`config.mk`:
```
export PLATFORM = ihp-sg13g2
export DESIGN_NAME = seq_divider
export DESIGN_NICKNAME = d
export VERILOG_FILES = /design/src/rtl/seq_divider.sv
export SDC_FILE = /design/constraint.sdc
export NUM_CORES = 1
export LEC_CHECK = 0
export BUFFER_PORTS_ARGS = -buffer_cell sg13g2_buf_4
export CELL_PAD_IN_SITES_DETAIL_PLACEMENT = 0
export CELL_PAD_IN_SITES_GLOBAL_PLACEMENT = 1
export CORE_AREA = 17 17 236 239
export CTS_CLUSTER_DIAMETER = 50
export CTS_CLUSTER_SIZE = 5
export DETAILED_ROUTE_END_ITERATION = 10
export DIE_AREA = 0 0 253 256
export PLACE_DENSITY = 0.86
export REMOVE_ABC_BUFFERS = 1
export SYNTH_ARGS = -nofsm -noshare
export SYNTH_HDL_FRONTEND = slang
export SYNTH_SLANG_ARGS = --single-unit
export TNS_END_PERCENT = 20
```
`constraint.sdc`:
```
create_clock -name clk -period 7.1 [get_ports clk]
set_clock_uncertainty 0.15 [all_clocks]
set_input_delay 1.42 -clock clk [delete_from_list [all_inputs] [get_ports clk]]
set_output_delay 1.42 -clock clk [all_outputs]
set_load 0.02 [all_outputs]
```
`src/rtl/seq_divider.sv`:
```
// seq_divider: iterative restoring divider for MIPS div/divu.
// One quotient bit per clock; quotient goes to LO, remainder to HI.
//
// state | meaning
// IDLE  | waiting for start; the done cycle is also an IDLE cycle
// RUN   | WIDTH shift/subtract iterations on magnitudes
// FIX   | apply signs (or divide-by-zero values), register results, pulse done
module seq_divider #(
  parameter int WIDTH = 32
) (
  input  logic             clk,
  input  logic             rst,
  input  logic             start,
  input  logic             signed_op,
  input  logic [WIDTH-1:0] dividend,
  input  logic [WIDTH-1:0] divisor,
  output logic             busy,
  output logic             done,
  output logic [WIDTH-1:0] quotient,
  output logic [WIDTH-1:0] remainder,
  output logic             div_by_zero
);

  localparam int CW = $clog2(WIDTH + 1);

  typedef enum logic [1:0] {
    S_IDLE = 2'd0,
    S_RUN  = 2'd1,
    S_FIX  = 2'd2
  } state_t;

  state_t           state_q;
  logic [WIDTH:0]   rem_q;
  logic [WIDTH-1:0] quo_q;
  logic [WIDTH-1:0] dvs_q;
  logic [CW-1:0]    cnt_q;
  logic             qneg_q;
  logic             rneg_q;
  logic             dz_q;

  logic [WIDTH-1:0] dvd_abs_w;
  logic [WIDTH-1:0] dvs_abs_w;
  logic [WIDTH+1:0] shift_w;
  logic [WIDTH+1:0] trial_w;
  logic [WIDTH:0]   rem_d;
  logic [WIDTH-1:0] quo_d;
  logic [WIDTH-1:0] q_fix_d;
  logic [WIDTH-1:0] r_fix_d;

  // Operand magnitudes for the capture cycle (raw values when unsigned).
  always_comb begin
    dvd_abs_w = dividend;
    dvs_abs_w = divisor;
    if (signed_op && dividend[WIDTH-1]) dvd_abs_w = -dividend;
    if (signed_op && divisor[WIDTH-1])  dvs_abs_w = -divisor;
  end

  // One restoring step: shift in the next dividend bit, keep the trial if non-negative.
  // The partial remainder is always below the divisor, so one extra sign bit is enough.
  always_comb begin
    shift_w = {rem_q, quo_q[WIDTH-1]};
    trial_w = shift_w - {2'b00, dvs_q};
    if (trial_w[WIDTH+1]) begin
      rem_d = shift_w[WIDTH:0];
      quo_d = {quo_q[WIDTH-2:0], 1'b0};
    end else begin
      rem_d = trial_w[WIDTH:0];
      quo_d = {quo_q[WIDTH-2:0], 1'b1};
    end
  end

  // Final result values; on divide-by-zero quo_q holds the raw dividend.
  always_comb begin
    if (dz_q) begin
      q_fix_d = '1;
      r_fix_d = quo_q;
    end else begin
      q_fix_d = qneg_q ? -quo_q : quo_q;
      r_fix_d = rneg_q ? -rem_q[WIDTH-1:0] : rem_q[WIDTH-1:0];
    end
  end

  // Control FSM with registered outputs.
  always_ff @(posedge clk or posedge rst) begin
    if (rst) begin
      state_q     <= S_IDLE;
      rem_q       <= '0;
      quo_q       <= '0;
      dvs_q       <= '0;
      cnt_q       <= '0;
      qneg_q      <= 1'b0;
      rneg_q      <= 1'b0;
      dz_q        <= 1'b0;
      busy        <= 1'b0;
      done        <= 1'b0;
      quotient    <= '0;
      remainder   <= '0;
      div_by_zero <= 1'b0;
    end else begin
      done <= 1'b0;
      unique case (state_q)
        S_IDLE: begin
          if (start) begin
            busy  <= 1'b1;
            rem_q <= '0;
            if (divisor == '0) begin
              quo_q   <= dividend;
              dvs_q   <= '0;
              cnt_q   <= '0;
              qneg_q  <= 1'b0;
              rneg_q  <= 1'b0;
              dz_q    <= 1'b1;
              state_q <= S_FIX;
            end else begin
              quo_q   <= dvd_abs_w;
              dvs_q   <= dvs_abs_w;
              cnt_q   <= CW'(WIDTH);
              qneg_q  <= signed_op & (dividend[WIDTH-1] ^ divisor[WIDTH-1]);
              rneg_q  <= signed_op & dividend[WIDTH-1];
              dz_q    <= 1'b0;
              state_q <= S_RUN;
            end
          end
        end
        S_RUN: begin
          rem_q <= rem_d;
          quo_q <= quo_d;
          cnt_q <= cnt_q - 1'b1;
          if (cnt_q == CW'(1)) state_q <= S_FIX;
        end
        S_FIX: begin
          quotient    <= q_fix_d;
          remainder   <= r_fix_d;
          div_by_zero <= dz_q;
          done        <= 1'b1;
          busy        <= 1'b0;
          state_q     <= S_IDLE;
        end
        default: begin
          state_q <= S_IDLE;
          busy    <= 1'b0;
        end
      endcase
    end
  end

endmodule

```
==> summary.txt, run 1 <==
Floorplan
  – Starting Density: 46.3%
  – Well Taps: 0
  – IO Pins: 135
  – Die extent in x: 253 µm
  – Row cnt: 58
  – Placeable core region: 47900 µm²
  – Die outline area: 64800 µm²
  – Die span in y: 256 µm

Logic synthesis
  – Simple-gate share of the synthesized area: 24.1%
  – Mux contribution to synthesized area: 0.418%
  – Cell taking the most area after synthesis: dfrbpq_1
  – Compound-cell area share of the yosys netlist: 18.2%
  – Unique cell type count in the Yosys netlist: 36
  – Synthesized cell area: 22200 µm²
  – Mapped Cells: 1609
  – Yosys warning count: 1
  – XOR/XNOR Fraction of Synth Area: 10.2%
  – Mapped Avg Cell Area: 13.8 µm²
  – Largest family of logic cells by synthesized area: simple AND/OR/NAND/NOR gates
  – Top post-synthesis cells by area: dfrbpq_1 39%, o21ai_1 8.1%, xnor2_1 6.5%, nand2_1 5.3%, buf_1 4.0%
  – Synth top area share: 38.7%
  – Register area share after synthesis: 38.7%
  – Flops & latches, synth: 175

Timing
  – Max-fanout violation count: 1
  – Fin. max-slew vios: 0
  – Minimum clock period: 3910 ps
  – TNS Setup: 0 ps
  – Fin Hold WS: 134 ps
  – Fmax: 256 MHz
  – Worst slew pin tran: 637 ps
  – Setup violations, final: 0
  – Slew headroom: 74.6%
  – Fin crit share: 55.0%
  – RSZ-0062 raised after global routing: no
  – Final hold viol count: 0

Min path
  – Worst min path class: register to register

Status
  – Outcome: finished with violations
  – Failing checks: fanout limit

Clock network
  – Postcts setup bufs: 0
  – Post-cts gate resize count: 0
  – Worst skew pair latency: 380 ps
  – Clock root buffer: buf_8
  – Clk sinks: 175
  – Bufs on Longest Clock Path: 3
  – Cts bufs inserted: 49
  – H-tree levels: 5
  – CTS tree: built
  – Reg clk slew, reported paths: 30 ps
  – # hold bufs at CTS: 0

Final layout
  – Share of cells above drive strength 1: 11.1%
  – Final nets: 1864
  – # diodes: 0
  – Area growth syn-to-layout: 15.3%

Placed design
  – Port Buffer Count: 134
  – HPWL Detailed: 39100 µm
  – Gp weighted congestion: 0.510

Critical path
  – Setup Crit Path Kind: primary input to register
  – Data arrival, critical path: 3990 ps
  – Crit path max fanout: 8
  – Setup crit end kind: register
  – Worst setup SP type: primary input
  – CP Data Required Time: 7180 ps

Route
  – Residual DRC: 0
  – Via/cell ratio: 6.51
  – Vias: 11800
  – Drt wl/cell: 26.8 µm
  – Post-Route WL: 48500 µm
  – 1st-pass router iterations: 5
  – Final ANT Viol Nets: 0
  – Iteration-0 DRC Markers: 734

GRT
  – Grt total ovfl: 0
  – Vias in the first global route: 11900
  – First-pass GRT wire length: 77100 µm
  – Total track usage: 9.89%
  – Largest net degree at the start of global routing: 17
  – Initial antenna violation count: 0

Power and ir drop
  – Maximum vdd drop: 3390 µV
  – Lkg Pwr: 1540 nW
  – PD cells: 220 nW/µm²

Run
  – Max Cap Viol: 0
## state kept, by name, indices dropped and copies added, names as in the netlist, 2 cells and up
register and flops:
quotient 32, remainder 32, dvs_q 32, rem_q 33, cnt_q 6, quo_q 32, state_q 2
## synthesized netlist by cell type
master / number
nor4_1: 18
mux2_1: 4
nand4_1: 14
nand2_2: 1
mux2_2: 1
and4_1: 1
dfrbpq_1: 175
a21oi_2: 1
xnor2_1: 100
nor2_1: 113
buf_4: 10
nand2_1: 161
nor4_2: 6
buf_2: 13
nand3b_1: 6
nor3_2: 1
a22oi_1: 72
buf_1: 123
buf_8: 4
and3_1: 5
nor2b_1: 29
o21ai_1: 199
or2_2: 2
nand3_1: 66
nor3_1: 85
or4_1: 8
nand2b_1: 45
or3_1: 10
a21oi_1: 71
and2_1: 26
a21o_1: 14
or3_2: 5
xor2_1: 55
inv_1: 114
a221oi_1: 42
or2_1: 9
## metrics by stage
stage / setup WS, ps / instance area (µm²) / std cells / utilization, % / power (mW)
after floorplan: 2350 / 20900 / 1459 / - / 3.83
after global placement: 2870 / 24000 / 1745 / 50.0 / 4.54
after detailed placement: 2810 / 24000 / 1745 / 50.0 / 4.60
after CTS: 3210 / 25600 / 1809 / 53.4 / 5.62
after global routing: 2990 / 25600 / 1809 / 53.4 / 6.00
final: 3190 / 25600 / 1809 / 53.4 / 5.63
## cell usage in the layout, fill, tap and decap left out
| cell | netlist | layout |
|---|---|---|
| xor2_1 | 55 | 55 |
| or2_2 | 2 | 2 |
| nand2_1 | 161 | 161 |
| or3_2 | 5 | 5 |
| and2_1 | 26 | 26 |
| nor2b_1 | 29 | 29 |
| inv_1 | 114 | 129 |
| nor3_1 | 85 | 85 |
| or3_1 | 10 | 10 |
| dfrbpq_1 | 175 | 175 |
| nor3_2 | 1 | 1 |
| nand4_1 | 14 | 14 |
| a21o_1 | 14 | 14 |
| or2_1 | 9 | 9 |
| a21oi_1 | 71 | 71 |
| buf_8 | 4 | 33 |
| buf_1 | 123 | 152 |
| buf_4 | 10 | 134 |
| nand3_1 | 66 | 66 |
| nand3b_1 | 6 | 6 |
| nor4_2 | 6 | 6 |
| nor2_1 | 113 | 113 |
| mux2_1 | 4 | 4 |
| buf_16 | 0 | 16 |
| nand2_2 | 1 | 1 |
| and3_1 | 5 | 5 |
| nor4_1 | 18 | 18 |
| a21oi_2 | 1 | 1 |
| and4_1 | 1 | 1 |
| nand2b_1 | 45 | 45 |
| xnor2_1 | 100 | 100 |
| a221oi_1 | 42 | 42 |
| o21ai_1 | 199 | 199 |
| mux2_2 | 1 | 1 |
| or4_1 | 8 | 8 |
| a22oi_1 | 72 | 72 |
## critical path: stages
cell      delay [ps]
buf_4             60
or3_1            230
nor4_2           190
nand4_1          230
nor4_2           280
nand4_1          230
or3_2            220
or3_2            210
or3_1            220
nand3_1          150
buf_1            210
a21oi_1           80
xnor2_1          120
a221oi_1         130
## layer usage
layer / share of wire, % / routed length, µm / global-route usage [%] / vias to the layer above
Metal4: 4.4 / 2120 / 0.319 / 4
Metal2: 49 / 23600 / 23.7 / 5412
Metal1: - / - / - / 6004
Metal5: 0.019 / 9 / 0 / -
Metal3: 47 / 22700 / 16.4 / 352
## cell families (layout without fill, tap and decap cells)
| logic type | after synthesis | in the layout |
|---|---|---|
| AO/OA/AOI/OAI | 399 | 399 |
| XOR/XNOR | 155 | 155 |
| buffers and inverters | 264 | 464 |
| AND/OR/NAND/NOR | 611 | 611 |
| multiplexers | 5 | 5 |
| flip-flops | 175 | 175 |
## report_power, final
group / internal, mW / switching (mW)
Sequential: 1.93 / 0.295
Clock: 0.675 / 0.330
Combinational: 0.991 / 1.40
## path summary, 6_finish.rpt
path / from / endpoint / slack [ps] / cells after the start
max in group asynchronous: rst / dvs_q[3] / 4190 / 8
max: divisor[0] / quo_q[18] / 3190 / 14
min: remainder[7] / remainder[7] / 130 / 2
max reg2reg: quo_q[31] / rem_q[10] / 3330 / 16
min reg2reg: remainder[7] / remainder[7] / 130 / 2
min in group asynchronous: rst / quotient[31] / 1210 / 2
## layout make-up
type	count	area [µm²]
fillers	2742	22300
multi-input cells	1170	11700
flip-flops and latches	175	8570
repair buffers	286	3050
clock buffers	49	1500
inverters	114	621
clock inverters	15	81.6
No activity file was read; power rests on OpenSTA's default activity.
==> inputs of run 2 (changes only) <==
Clock period 7.1 ns to 4.1 ns, I/O delays scaled along.
==> run 2 against run 1 <==
- the run still ends with fanout limit unresolved
- flip-flop and latch count did not move
- count of clock-buffer cells in the layout did not move
- cell count rose by 0.22%
- worst hold slack improved by 1.5 ps
- setup slack got worse by 2400 ps
- via count fell by 0.39%
- wire length rose by 1.2%
- largest cell class unchanged
==> summary.txt, run 2 (synthesis gave the netlist of run 1 again) <==
Clock network
  – Bufs on Longest Clock Path: 3
  – Cts bufs inserted: 49
  – # hold bufs at CTS: 0
  – Reg clk slew, reported paths: 30 ps
  – Postcts setup bufs: 0
  – Clock root buffer: buf_8
  – Clk sinks: 175
  – H-tree levels: 5
  – CTS tree: built
  – Worst skew pair latency: 380 ps
  – Post-cts gate resize count: 0

GRT
  – First-pass GRT wire length: 77800 µm
  – Grt total ovfl: 0
  – Largest net degree at the start of global routing: 17
  – Vias in the first global route: 11800
  – Initial antenna violation count: 0
  – Total track usage: 10.0%

Route
  – DRT Metal2 WL: 24400 µm
  – Post-Route WL: 49100 µm
  – Final ANT Viol Nets: 0
  – Iteration-0 DRC Markers: 696
  – Drt wl/cell: 27.1 µm
  – Residual DRC: 0
  – Metal3 wire length: 23000 µm
  – Vias: 11700
  – Metal4 WL: 1620 µm
  – Via/cell ratio: 6.47
  – 1st-pass router iterations: 5

Floorplan
  – Well Taps: 0
  – Die extent in x: 253 µm
  – Starting Density: 46.3%
  – Placeable core region: 47900 µm²
  – Die outline area: 64800 µm²
  – Die span in y: 256 µm
  – Row cnt: 58
  – IO Pins: 135

Min path
  – Min-delay src: remainder[7]
  – Worst min path class: register to register
  – Hold path cells: 2

Timing
  – Setup violations, final: 0
  – Fin. max-slew vios: 0
  – Fin crit share: 81.3%
  – Worst slew pin tran: 606 ps
  – Final hold viol count: 0
  – Max-fanout violation count: 1
  – RSZ-0062 raised after global routing: no
  – Minimum clock period: 3330 ps
  – Fin Hold WS: 135 ps
  – Fmax: 300 MHz
  – Slew headroom: 75.8%
  – TNS Setup: 0 ps

Critical path
  – Slowest CP cell: nor4_2
  – Crit path from: divisor[0]
  – RR Endpoint: rem_q[10]
  – Setup crit end kind: register
  – Worst setup SP type: primary input
  – FF-to-FF Start: quo_q[31]
  – Crit path max fanout: 8
  – Data arrival, critical path: 3410 ps
  – R2R depth: 14
  – Critical-path cell list: buf_4 -> or3_1 -> nor4_2 -> nand4_1 -> nor4_2 -> nand4_1 -> or3_2 -> or3_2 -> or3_1 -> nand3_1 -> buf_1 -> nor2_1 -> xnor2_1 -> a221oi_1
  – CP endpoint: quo_q[14]
  – Max stage delay on crit path: 290 ps
  – CP delay by family, top: simple AND/OR/NAND/NOR gates
  – CP Data Required Time: 4180 ps
  – Buffers & Inverters on Critical Path: 2
  – Stages on worst setup path: 14
  – Setup Crit Path Kind: primary input to register
  – Reg2reg setup slack: 880 ps

Placed design
  – HPWL Detailed: 39200 µm
  – Gp weighted congestion: 0.509
  – Port Buffer Count: 134
  – Placed Cells: 1749
  – Dpl cell area: 24000 µm²

Power and ir drop
  – Sequential power share: 39.4%
  – Comb pwr share: 42.6%
  – Maximum vdd drop: 13800 µV
  – Lkg Pwr: 1550 nW
  – Overall Power: 9.78 mW
  – Part of the power in the clock network: 18.0%
  – Sw frac: 36.3%
  – PD cells: 382 nW/µm²
  – Pint: 6.23 mW
  – Sw Pwr: 3.55 mW

Final layout
  – Share of cells above drive strength 1: 11.0%
  – Most frequent cells in the layout: 199 x o21ai_1, 175 x dfrbpq_1, 161 x nand2_1
  – Final nets: 1868
  – Fill cells: 2719
  – Final instance area: 25600 µm²
  – # diodes: 0
  – Largest register FFs: 33
  – Leading cell type in the layout, fill and taps excluded: o21ai_1
  – Area growth syn-to-layout: 15.4%
  – Most flop-heavy register: rem_q
  – Post-Layout Cell Count: 1813

Status
  – Failing checks: fanout limit
  – Outcome: finished with violations

Run
  – Max Cap Viol: 0
## run 2: changes by cell type in the layout (fill, tap and decap cells not counted)
cell	change
buf_1	+4
## run 2: stage by stage
step                      util (%)  setup WS, ps
after detailed placement      50.1           402
after CTS                     53.4           803
after global placement        50.1           482
after global routing          53.4           555
after floorplan                  -         -51.2
final                         53.4           768
## run 2: worst min path at each step
stage,to,slack (ps)
finish,remainder[7],140
global route,remainder[15],160
CTS,remainder[7],140
detailed placement,remainder[7],130
global placement,remainder[7],130
floorplan,dvs_q[22],120
## run 2: metal layers
layer / vias to the layer above / part of all wire (%) / track usage (%)
Metal5: - / 0.13 / 0
Metal3: 272 / 47 / 16.5
Metal1: 6012 / - / -
Metal2: 5435 / 50 / 24.4
Metal4: 7 / 3.3 / 0
## run 2: final cells by class
type | instances | area [µm²] | area share [%]
multi-input combinational | 1170 | 11700 | 45.8
sequential | 175 | 8570 | 33.5
timing repair buffer | 290 | 3080 | 12.0
clock buffer | 49 | 1500 | 5.88
inverter | 114 | 621 | 2.43
clock inverter | 15 | 81.6 | 0.319
## run 2: power groups by stage
| stage | Sequential [mW] | Combinational (mW) | Clock [mW] |
|---|---|---|---|
| after floorplan | 3.89 | 2.75 | 0 |
| after global placement | 3.85 | 4.02 | 0 |
| after detailed placement | 3.87 | 4.11 | 0 |
| after CTS | 3.85 | 4.13 | 1.76 |
| after global routing | 3.94 | 4.66 | 1.84 |
| final | 3.86 | 4.17 | 1.76 |
## run 2: worst register-to-register path, stage by stage (launching register included)
cell and delay, ps:
dfrbpq_1 230, nand2b_1 160, a221oi_1 140, or4_1 280, a221oi_1 230, nor2_1 130, a221oi_1 490, nand3_1 180
nand4_1 100, a21oi_2 120, mux2_1 260, buf_1 200, buf_1 170, nor4_1 170, nand3b_1 100
==> inputs of run 3 (changes only) <==
Clock period 4.1 ns to 3.2 ns, I/O delays scaled along.
==> run 3 against run 2 <==
- power up 29%
- global-route usage about the same
- sequential share of layout area down 0.25 points
- design area up 0.75%
- wire length up 0.20%
- via count up 0.97%
- the run still ends with fanout limit unresolved
- worst hold slack better by 0.77 ps
- flip-flop and latch count unchanged
- largest power group unchanged
- combinational power up 31%
- largest cell class unchanged
- die area unchanged
- setup slack worse by 460 ps
- clock power up 27%
==> summary.txt, run 3 (synthesis gave the netlist of run 1 again) <==
Critical path
  – Critical-path cell list: buf_4 -> or3_1 -> nor4_2 -> nand4_1 -> nor4_2 -> nand4_1 -> or3_2 -> or3_2 -> or3_1 -> and3_1 -> buf_2 -> o21ai_1 -> xor2_1 -> a221oi_1
  – Data arrival, critical path: 2970 ps
  – FF-to-FF Start: quo_q[31]
  – Slowest CP cell: nand4_1
  – CP delay by family, top: simple AND/OR/NAND/NOR gates
  – CP Data Required Time: 3280 ps
  – Worst setup SP type: primary input
  – R2R depth: 15
  – Setup crit end kind: register
  – Setup Crit Path Kind: primary input to register
  – Reg2reg setup slack: 330 ps
  – Buffers & Inverters on Critical Path: 2
  – Crit path max fanout: 8
  – RR Endpoint: rem_q[25]
  – Max stage delay on crit path: 230 ps

Final layout
  – Most flop-heavy register: rem_q
  – Leading cell type in the layout, fill and taps excluded: o21ai_1
  – Most frequent cells in the layout: 199 x o21ai_1, 175 x dfrbpq_1, 169 x buf_1
  – Share of cells above drive strength 1: 11.3%
  – Final nets: 1888
  – Fill cells: 2752
  – # diodes: 0
  – Area growth syn-to-layout: 16.3%
  – Largest register FFs: 33
  – Utilization after layout: 53.8%

Status
  – Outcome: finished with violations
  – Failing checks: fanout limit

Power and ir drop
  – Part of the power in the clock network: 17.7%
  – Pint: 8.06 mW
  – Maximum vdd drop: 37800 µV
  – Sw Pwr: 4.55 mW
  – PD cells: 489 nW/µm²
  – Comb pwr share: 43.2%
  – Lkg Pwr: 1530 nW
  – Sw frac: 36.1%
  – Sequential power share: 39.1%

GRT
  – Initial antenna violation count: 0
  – First-pass GRT wire length: 78100 µm
  – Vias in the first global route: 11900
  – Total track usage: 10.0%
  – Grt total ovfl: 0
  – Largest net degree at the start of global routing: 17

Route
  – 1st-pass router iterations: 5
  – Vias: 11800
  – Final ANT Viol Nets: 0
  – Post-Route WL: 49200 µm
  – Drt wl/cell: 26.8 µm
  – Via/cell ratio: 6.46
  – Residual DRC: 0
  – Iteration-0 DRC Markers: 802

Min path
  – Worst min path class: register to register
  – Min-delay src: remainder[15]
  – Hold path cells: 2
  – Worst Hold Endpoint: remainder[15]

Timing
  – RSZ-0062 raised after global routing: no
  – Fin crit share: 90.2%
  – Slew headroom: 75.6%
  – Fmax: 346 MHz
  – Fin. max-slew vios: 0
  – Worst slew pin tran: 613 ps
  – Fin Hold WS: 136 ps
  – TNS Setup: 0 ps
  – Max-fanout violation count: 1
  – Minimum clock period: 2890 ps
  – Worst setup margin: 312 ps
  – Setup violations, final: 0
  – Final hold viol count: 0

Floorplan
  – Die span in y: 256 µm
  – Die outline area: 64800 µm²
  – Starting Density: 46.3%
  – Row cnt: 58
  – Die extent in x: 253 µm
  – Placeable core region: 47900 µm²
  – Well Taps: 0
  – IO Pins: 135

Clock network
  – Bufs on Longest Clock Path: 3
  – H-tree levels: 5
  – CTS tree: built
  – Clk sinks: 175
  – Reg clk slew, reported paths: 30 ps
  – Post-cts gate resize count: 0
  – Worst skew pair latency: 390 ps
  – # hold bufs at CTS: 0
  – Postcts setup bufs: 0
  – Clock root buffer: buf_8
  – Cts bufs inserted: 49

Placed design
  – Worst slack at placement: -103 ps
  – HPWL Detailed: 39700 µm
  – Gp weighted congestion: 0.513
  – Port Buffer Count: 134

Run
  – Max Cap Viol: 0
run 3: area by class of cell:
| cell class | count | area (µm²) | share of cell area (%) |
|---|---|---|---|
| flip-flops and latches | 175 | 8570 | 33.3 |
| multi-input cells | 1170 | 11700 | 45.5 |
| repair buffers | 310 | 3270 | 12.7 |
| clock inverters | 15 | 81.6 | 0.317 |
| clock buffers | 49 | 1500 | 5.84 |
| inverters | 114 | 621 | 2.41 |
run 3: through the flow:
step,area [µm²],power (mW),instances
finish,25800,12.6,1833
global route,25800,13.5,1833
CTS,25800,12.6,1833
detailed placement,24200,10.3,1769
global placement,24200,10.2,1769
floorplan,20900,8.51,1459
run 3: tightest hold or removal path, delay by kind of cell (launching register included):
kind / cells / cell delay [ps]
and+or+nand+nor: 1 / 40
AOI/OAI and AO/OA: 1 / 40
DFF: 1 / 180
run 3: power groups by stage:
stage / clock network (mW) / logic [mW] / registers [mW]
floorplan: 0 / 3.52 / 4.99
global placement: 0 / 5.26 / 4.94
detailed placement: 0 / 5.38 / 4.95
CTS: 2.24 / 5.41 / 4.93
global route: 2.35 / 6.08 / 5.04
finish: 2.23 / 5.45 / 4.94
run 3: how the worst max path moves through the flow:
| stage | start | end | cells past startpoint |
|---|---|---|---|
| 2_1_floorplan | rst | busy | 1 |
| 3_3_place_gp | divisor[0] | quo_q[2] | 14 |
| 3_5_place_dp | divisor[0] | quo_q[20] | 14 |
| 4_1_cts | divisor[0] | quo_q[11] | 14 |
| 5_1_grt | quo_q[31] | rem_q[17] | 15 |
| 6_report | divisor[0] | quo_q[20] | 14 |
run 3: metal layers:
layer,GRT usage (%),wire length [µm]
Metal2,24.4,24700
Metal3,16.4,22800
Metal4,0.102,1740
Metal5,0,0
